==> config.mk <==
export PLATFORM = asap7
export DESIGN_NAME = instr_fetch_flat
export DESIGN_NICKNAME = d
export VERILOG_FILES = /design/src/rtl/instr_fetch_if.sv /design/src/rtl/instr_fetch.sv /design/src/flat_wrapper.sv
export SDC_FILE = /design/constraint.sdc
export NUM_CORES = 1
export LEC_CHECK = 0
export BUFFER_PORTS_ARGS = -buffer_cell BUFx4_ASAP7_75t_R
export CELL_PAD_IN_SITES_DETAIL_PLACEMENT = 2
export CELL_PAD_IN_SITES_GLOBAL_PLACEMENT = 2
export CORE_ASPECT_RATIO = 0.5
export CORE_MARGIN = 3
export CORE_UTILIZATION = 37
export CORNER = BC
export DETAILED_ROUTE_END_ITERATION = 7
export PLACE_DENSITY_LB_ADDON = 0.1
export SKIP_CTS_REPAIR_TIMING = 1
export SLEW_MARGIN = 40
export SYNTH_ARGS = -nofsm -noshare
export SYNTH_HDL_FRONTEND = slang
export SYNTH_SLANG_ARGS = --single-unit
==> constraint.sdc <==
# times in ps, capacitances in fF
create_clock -name clock -period 230 [get_ports clock]
set_input_delay 34.5 -clock clock [delete_from_list [all_inputs] [get_ports clock]]
set_output_delay 34.5 -clock clock [all_outputs]
set_load 5 [all_outputs]
==> src/rtl/instr_fetch_if.sv <==
// rtl/instr_fetch_if.sv - instruction-memory read bus between the fetch unit and memory
interface instr_fetch_if;
  logic       mem_req;
  logic [7:0] mem_addr;
  logic       mem_ack;
  logic [7:0] mem_rdata;

  modport master (output mem_req, output mem_addr, input mem_ack, input mem_rdata);
  modport slave  (input mem_req, input mem_addr, output mem_ack, output mem_rdata);
endinterface

==> src/rtl/instr_fetch.sv <==
// rtl/instr_fetch.sv - instruction fetch unit: PC, IR, redirect handling and a return-address stack
module instr_fetch #(
  parameter int STACK_DEPTH = 4
) (
  input  logic               clock,
  input  logic               reset,
  input  logic               ir_load,
  input  logic               jmp_en,
  input  logic               call_en,
  input  logic               ret_en,
  input  logic [7:0]         jmp_target,
  instr_fetch_if.master      mem,
  output logic [7:0]         IR,
  output logic               ir_valid,
  output logic               busy,
  output logic [7:0]         pc_out,
  output logic               stack_err
);

  localparam int SW = $clog2(STACK_DEPTH + 1);
  localparam int IW = (STACK_DEPTH > 1) ? $clog2(STACK_DEPTH) : 1;

  typedef enum logic {ST_IDLE, ST_REQ} state_e;

  state_e         state_q;
  logic [7:0]     pc_q, pc_d;
  logic [7:0]     ir_q;
  logic           ir_valid_q;
  logic [SW-1:0]  sp_q, sp_d;
  logic           err_q, err_d;
  logic           push;
  logic [IW-1:0]  push_idx, top_idx;
  logic [7:0]     stack_q [STACK_DEPTH];

  assign push_idx = sp_q[IW-1:0];
  assign top_idx  = IW'(sp_q - 1'b1);

  // Redirects are only honoured in IDLE; in REQ the PC moves only on an accepted ack.
  always_comb begin
    pc_d  = pc_q;
    sp_d  = sp_q;
    err_d = err_q;
    push  = 1'b0;
    if (state_q == ST_IDLE) begin
      if (jmp_en) begin
        pc_d = jmp_target;
      end else if (call_en) begin
        if (sp_q == SW'(STACK_DEPTH)) begin
          err_d = 1'b1;
        end else begin
          push = 1'b1;
          sp_d = sp_q + 1'b1;
          pc_d = jmp_target;
        end
      end else if (ret_en) begin
        if (sp_q == '0) begin
          err_d = 1'b1;
        end else begin
          sp_d = sp_q - 1'b1;
          pc_d = stack_q[top_idx];
        end
      end
    end else if (mem.mem_ack) begin
      pc_d = pc_q + 8'd1;
    end
  end

  always_ff @(posedge clock) begin
    if (reset) begin
      state_q    <= ST_IDLE;
      pc_q       <= 8'h00;
      ir_q       <= 8'h00;
      ir_valid_q <= 1'b0;
      sp_q       <= '0;
      err_q      <= 1'b0;
    end else begin
      pc_q       <= pc_d;
      sp_q       <= sp_d;
      err_q      <= err_d;
      ir_valid_q <= 1'b0;
      case (state_q)
        ST_IDLE: begin
          if (ir_load) state_q <= ST_REQ;
        end
        ST_REQ: begin
          if (mem.mem_ack) begin
            ir_q       <= mem.mem_rdata;
            ir_valid_q <= 1'b1;
            state_q    <= ST_IDLE;
          end
        end
        default: state_q <= ST_IDLE;
      endcase
    end
  end

  // Stack contents need no reset: the pointer alone defines which entries are live.
  always_ff @(posedge clock) begin
    if (!reset && push) stack_q[push_idx] <= pc_q;
  end

  assign mem.mem_req  = (state_q == ST_REQ);
  assign mem.mem_addr = pc_q;
  assign busy         = (state_q == ST_REQ);
  assign IR           = ir_q;
  assign ir_valid     = ir_valid_q;
  assign pc_out       = pc_q;
  assign stack_err    = err_q;

endmodule

==> src/flat_wrapper.sv <==
// flat-port wrapper written by rule: the top's interface ports become plain ports
module instr_fetch_flat 
#(
  parameter int STACK_DEPTH = 4
)
  (clock, reset, ir_load, jmp_en, call_en, ret_en, jmp_target, IR, ir_valid, busy, pc_out, stack_err, mem_mem_req, mem_mem_addr, mem_mem_ack, mem_mem_rdata);
  instr_fetch_if mem_i ();
  input  logic clock;
  input  logic reset;
  input  logic ir_load;
  input  logic jmp_en;
  input  logic call_en;
  input  logic ret_en;
  input  logic [7:0] jmp_target;
  output logic [7:0] IR;
  output logic ir_valid;
  output logic busy;
  output logic [7:0] pc_out;
  output logic stack_err;
  output wire logic [$bits(mem_i.mem_req)-1:0] mem_mem_req;
  output wire logic [$bits(mem_i.mem_addr)-1:0] mem_mem_addr;
  input wire logic [$bits(mem_i.mem_ack)-1:0] mem_mem_ack;
  input wire logic [$bits(mem_i.mem_rdata)-1:0] mem_mem_rdata;
  assign mem_mem_req = mem_i.mem_req;
  assign mem_mem_addr = mem_i.mem_addr;
  assign mem_i.mem_ack = mem_mem_ack;
  assign mem_i.mem_rdata = mem_mem_rdata;
  instr_fetch #(.STACK_DEPTH(STACK_DEPTH)) u_core (.clock(clock), .reset(reset), .ir_load(ir_load), .jmp_en(jmp_en), .call_en(call_en), .ret_en(ret_en), .jmp_target(jmp_target), .mem(mem_i), .IR(IR), .ir_valid(ir_valid), .busy(busy), .pc_out(pc_out), .stack_err(stack_err));
endmodule
==> results of run 1 <==
[synth_stat cells (all sizes together) (2+ instances only)]
cell,n
NOR2,10
XNOR2,4
OR3,4
AO21,20
OR5,5
AO221,7
AND3,15
OA21,43
AND4,2
OA211,16
OAI21,5
NAND3,2
DFFHQN,54
INV,41
AO22,8
AND2,7
OR2,5
BUF,25
OR4,7
NAND2,34
[worst max-delay path, cell delays in order, from the launching register on]
cell and delay [ps]:
DFFHQNx1 50, INVx1 32, BUFx4 32
[kinds of logic (layout without fill, tap and decap cells)]
logic type,Yosys count,count (layout),share of synthesized area (%)
AOI/OAI and AO/OA,101,101,27.1
and+or+nand+nor,91,91,21.8
buffers and inverters,66,112,10.2
DFF,54,54,38.8
xor gates and xnor gates,5,5,1.98
[worst paths after layout]
check | start | end
worst max register to register | u_core.sp_q[0]$_SDFFE_PP0P_ | u_core.mem.mem_addr[2]$_SDFFE_PP0P_
worst min register to register | u_core.IR[5]$_SDFFE_PP0P_ | u_core.IR[5]$_SDFFE_PP0P_
worst min-delay path | reset | u_core.stack_err$_SDFFE_PP0P_
worst max-delay path | u_core.mem.mem_addr[5]$_SDFFE_PP0P_ | mem_mem_addr[5]
[metrics by stage]
stage / power (mW) / std cells / util, %
5_1_grt: 1.13 / 415 / 45.2
3_3_place_gp: 0.917 / 407 / 44.5
3_5_place_dp: 0.922 / 407 / 44.5
2_1_floorplan: 0.847 / 317 / -
4_1_cts: 1.10 / 415 / 45.2
6_report: 1.10 / 415 / 45.2
[power groups by stage]
stage | Combinational (mW) | Clock (mW) | Sequential (mW)
after global placement | 0.382 | 0 | 0.535
after global routing | 0.404 | 0.203 | 0.526
after detailed placement | 0.386 | 0 | 0.536
final | 0.386 | 0.190 | 0.521
after CTS | 0.387 | 0.192 | 0.522
after floorplan | 0.317 | 0 | 0.530
[layer usage]
layer  GRT usage (%)  share of wire, %  up-vias  routed length (um)
M3              8.07                40      114                 444
M2              10.3                43     1696                 477
M7                 0                 0        -                   0
M1                 -                 -     1167                   -
M4              3.91                13       29                 148
M5              1.03               2.9        0                  32
M6                 0                 0        0                   0
[flip-flops by register name, indices dropped and copies added, names as in the netlist]
signal,count
u_core.IR,8
u_core.stack_err,1
u_core.sp_q,3
u_core.ir_valid,1
u_core.stack_q,32
u_core.busy,1
u_core.mem.mem_addr,8
[cells in the final DEF (no fill, tap or decap), drive strengths merged, types with 5 or more instances in the layout]
cell,n
BUF,68
DFFHQN,54
INV,44
OA21,43
NAND2,34
AO21,20
OA211,16
AND3,15
NOR2,10
AO22,8
OR4,7
AO221,7
AND2,7
OR2,5
OR5,5
OAI21,5
[cell type report]
type,instances,area [um^2],area share (%)
Tap cell,52,1.52,3.24
Inverter,41,1.85,3.96
Sequential cell,54,15.7,33.6
Timing Repair Buffer,63,6.30,13.5
Multi-Input combinational cell,197,20.6,44.1
Clock inverter,3,0.248,0.529
Clock buffer,5,0.510,1.09
==> impl_metrics.csv, run 1 <==
group,metric,value,unit
synth,synth_cells,317,
placed_design,place.gp.congestion,0.538,
finish,fin_nets,385,
sta,drv_slew,0,
finish,syn2layout_area_growth,15.5,%
synth,async_flop_share,0,%
setup_path,cp_max_fo,9,
setup_path,start_kind,"register",
routing,first_pass_iters,4,
placed_design,placed_area,46.1,um^2
grt,grt_pass1_wl,1670,um
grt,groute.usage.overall,4.75,%
sta,setup_tns,0,ps
grt,grt_max_degree,27,
placed_design,port_buffers,50,
sta,tightest_slew,70.5,ps
floorplan,die_x,20.8,um
synth,synth-seq-area-share,38.8,%
routing,postRouteAntennaNets,0,
setup_path,worstRegToRegCells,6,
cts,cts-root-buf,"BUFx4",
synth,yosysTopAreaCellShare,38.8,%
setup_path,worstSetupPathType,"register to primary output",
grt,grt_pass1_vias,3023,
job,max_cap_viol_count,0,
sta,fin_crit,198,ps
sta,hold_viol,0,
cts,clk_pin_slew,24,ps
cts,cts-buffers-inserted,5,
cts,clock_latency,46,ps
floorplan,start_util,39.2,%
finish,design_area,46.8,um^2
sta,setup_slack,32.3,ps
cts,clockBufferDepth,2,
floorplan,dieArea,279,um^2
pwr,ir_drop,4.45,mV
pwr,comb_power_share,35.2,%
pwr,seq_power_share,47.5,%
pwr,p_per_area,23400,nW/um^2
finish,nFillCells,683,
grt,grt-ovfl-total,0,
floorplan,io_pins,51,
routing,vias,3006,
finish,drive_gt1_share,43.5,%
setup_path,critPathArrivalTime,163,ps
placed_design,dp_slack,26.6,ps
sta,fmax,5060,MHz
floorplan,fp-row-count,26,
pwr,power_frac_clock,17.3,%
setup_path,critPathRequiredTime,196,ps
synth,yosysTopAreaCell,"DFFHQNx1",
synth,ys.flop_type,"DFFHQNx1",
cts,cts_sinks,54,
synth,yosysWarningCount,1,
routing,drt_wl_total,1100,um
floorplan,core,103,um^2
finish,num_antenna_cells,0,
placed_design,detailedPlacementHpwl,873,um
synth,syn-num-nets,340,
routing,drcViolationCount,0,
synth,synth_area_leaders,"DFFHQNx1, OA21x2, NAND2x1, OA211x2, AO21x1",
sta,setup_viol,0,
sta,skew,3.34,ps
worst_hold_path,hold_path_class,"input port to register",
routing,drt_iter0_drc,69,
synth,avgSynthCellArea,0.128,um^2
routing,via_per_inst,7.24,
pwr,p_int,0.743,mW
sta,timing.hold.ws,3.10,ps
cts,tritoncts,"built",
floorplan,die-height,13.4,um
pwr,p_sw_share,32.3,%
setup_path,reg2reg_slack,33,ps
pwr,p_leak,30.1,nW
worst_hold_path,worstHoldPathCells,2,
routing,drt-wirelength-per-cell,2.66,um
run_status,status,"finished clean",
synth,synth-seq-cells,54,
sta,relSlewSlack,78.0,%
pwr,p_switching,0.354,mW
synth,synth_area,40.5,um^2
sta,rsz0062_at_grt,"false",
cts,htree_levels,2,
setup_path,end_kind,"primary output",
synth,synth.distinct_cells,31,
sta,fin_crit_sh,86.0,%
(Power assumes the default switching activity.)
==> run 2: changes to the inputs <==
--- a/config.mk
+++ b/config.mk
@@ -13,9 +13,11 @@
 export CORE_UTILIZATION = 37
 export CORNER = BC
 export DETAILED_ROUTE_END_ITERATION = 7
+export MAX_ROUTING_LAYER = M5
 export PLACE_DENSITY_LB_ADDON = 0.1
 export SKIP_CTS_REPAIR_TIMING = 1
 export SLEW_MARGIN = 40
 export SYNTH_ARGS = -nofsm -noshare
 export SYNTH_HDL_FRONTEND = slang
 export SYNTH_SLANG_ARGS = --single-unit
+export TNS_END_PERCENT = 20
==> run 2 against run 1 <==
  * Combinational power is essentially flat
  * Clock skew grew 0.27 ps
  * Cell area is the same
  * Clock-buffer cell count is the same
  * Routed wire length shrank 0.91%
  * Worst hold slack gained 0.73 ps
  * Critical path type is now register to register
  * Largest power group unchanged
==> impl_metrics.csv, run 2 (synthesis gave the netlist of run 1 again) <==
group,metric,value,unit
grt,grt-ovfl-total,0,
cts,cts-buffers-inserted,5,
setup_path,worstSetupPathType,"register to register",
grt,grt_pass1_vias,2996,
sta,drv_slew,0,
grt,grt_use_m2,10.4,%
cts,cts-root-buf,"BUFx4",
finish,drive_gt1_share,43.5,%
placed_design,port_buffers,50,
placed_design,post-place-cells,407,
setup_path,end_kind,"register",
run_status,status,"finished clean",
pwr,p_per_area,23400,nW/um^2
sta,fmax,5040,MHz
worst_hold_path,holdCritStartpoint,"reset",
worst_hold_path,min_to,"u_core.stack_err$_SDFFE_PP0P_",
routing,m2_length,469,um
routing,wl_m4,149,um
floorplan,dieArea,279,um^2
setup_path,rr_startpoint,"u_core.sp_q[0]$_SDFFE_PP0P_",
cts,clock_latency,46,ps
routing,drt-wirelength-per-cell,2.63,um
floorplan,fp-row-count,26,
floorplan,start_util,39.2,%
grt,grt_busiest_layer,"M2",
pwr,seq_power_share,47.6,%
routing,drt_iter0_drc,57,
sta,tightest_slew,70.2,ps
finish,final_cell_count_no_fill,415,
routing,route.m3.wl,452,um
setup_path,critPathArrivalTime,246,ps
finish,largest_reg_flops,32,
finish,syn2layout_area_growth,15.5,%
setup_path,start_kind,"register",
sta,skew,3.61,ps
floorplan,core,103,um^2
setup_path,cp_max_fo,26,
pwr,power_frac_clock,17.3,%
setup_path,worstRegToRegCells,6,
routing,postRouteAntennaNets,0,
pwr,p_leak,30.1,nW
finish,top_register,"u_core.stack_q",
pwr,p_sw_share,32.1,%
worst_hold_path,hold_path_class,"input port to register",
routing,via_per_inst,7.13,
grt,groute.usage.overall,6.11,%
pwr,ir_drop,4.61,mV
setup_path,reg2reg_slack,31,ps
sta,relSlewSlack,78.1,%
finish,final_common_cell,"BUFx4",
sta,fin_crit,199,ps
grt,grt_pass1_wl,1670,um
cts,clk_pin_slew,24,ps
floorplan,die-height,13.4,um
floorplan,io_pins,51,
routing,drcViolationCount,0,
pwr,p_switching,0.352,mW
routing,drt_wl_total,1090,um
pwr,p_int,0.743,mW
setup_path,r2r-end,"u_core.mem.mem_addr[4]$_SDFFE_PP0P_",
job,max_cap_viol_count,0,
grt,grt_max_degree,27,
sta,setup_tns,0,ps
cts,clockBufferDepth,2,
finish,mostFrequentLayoutCells,"BUFx4, DFFHQNx1, OA21x2",
placed_design,place.gp.congestion,0.592,
finish,fin_nets,385,
sta,fin_crit_sh,86.3,%
setup_path,critPathRequiredTime,277,ps
grt,use_m4,3.76,%
finish,num_antenna_cells,0,
cts,tritoncts,"built",
grt,m3_usage,8.19,%
sta,hold_viol,0,
sta,setup_viol,0,
worst_hold_path,worstHoldPathCells,2,
cts,cts_sinks,54,
placed_design,detailedPlacementHpwl,868,um
sta,rsz0062_at_grt,"false",
pwr,comb_power_share,35.2,%
routing,vias,2959,
routing,first_pass_iters,4,
cts,htree_levels,2,
floorplan,die_x,20.8,um
-- run 2: cell counts in the layout (fill, tap and decap cells not counted) --
Identical to the previous run, type by type.
-- run 2: layer usage --
layer	vias up	share of wire [%]
M7	-	0
M6	0	0
M5	0	1.9
M4	21	14
M3	112	41
M2	1660	43
M1	1166	-
-- run 2: area by class of cell --
| cell class | count | area, um^2 |
|---|---|---|
| Fill cell | 678 | 56.7 |
| Multi-Input combinational cell | 197 | 20.6 |
| Sequential cell | 54 | 15.7 |
| Timing Repair Buffer | 63 | 6.30 |
| Inverter | 41 | 1.85 |
| Tap cell | 52 | 1.52 |
| Clock buffer | 5 | 0.510 |
| Clock inverter | 3 | 0.248 |
-- run 2: per-stage QoR --
stage / hold WS (ps) / area, um^2 / util (%) / setup WS, ps / power [mW]
6_report: 3.83 / 46.8 / 45.2 / 31.4 / 1.09
5_1_grt: 1.81 / 46.8 / 45.2 / 26.2 / 1.13
4_1_cts: 2.58 / 46.8 / 45.2 / 32.3 / 1.10
3_5_place_dp: 43.8 / 46.1 / 44.5 / 25.9 / 0.922
3_3_place_gp: 43.2 / 46.1 / 44.5 / 28.0 / 0.917
2_1_floorplan: 38.9 / 40.5 / - / 41.5 / 0.847
-- run 2: power groups by stage --
stage	Combinational, mW	Clock, mW	Sequential (mW)
finish	0.385	0.189	0.520
global route	0.404	0.201	0.525
CTS	0.387	0.194	0.521
detailed placement	0.385	0	0.536
global placement	0.382	0	0.535
floorplan	0.317	0	0.530
-- run 2: how the worst max path moves through the flow --
stage                                                    from  slack, ps  cells after the start                                  end
final                             u_core.sp_q[0]$_SDFFE_PP0P_         31                      6  u_core.mem.mem_addr[4]$_SDFFE_PP0P_
after global placement            u_core.sp_q[0]$_SDFFE_PP0P_         28                      6  u_core.mem.mem_addr[4]$_SDFFE_PP0P_
after floorplan                   u_core.sp_q[2]$_SDFFE_PP0P_         41                      5  u_core.mem.mem_addr[2]$_SDFFE_PP0P_
after detailed placement                              call_en         26                      6  u_core.mem.mem_addr[4]$_SDFFE_PP0P_
after global routing      u_core.mem.mem_addr[5]$_SDFFE_PP0P_         26                      2                      mem_mem_addr[5]
after CTS                 u_core.mem.mem_addr[5]$_SDFFE_PP0P_         32                      2                      mem_mem_addr[5]
-- run 2: worst max-delay path, stage by stage, from the launching register on --
cell,delay [ps]
DFFHQNx1,57
BUFx6f,27
NAND2x1,8
OA211x2,26
OR5x1,32
AO221x1,22
OA211x2,25
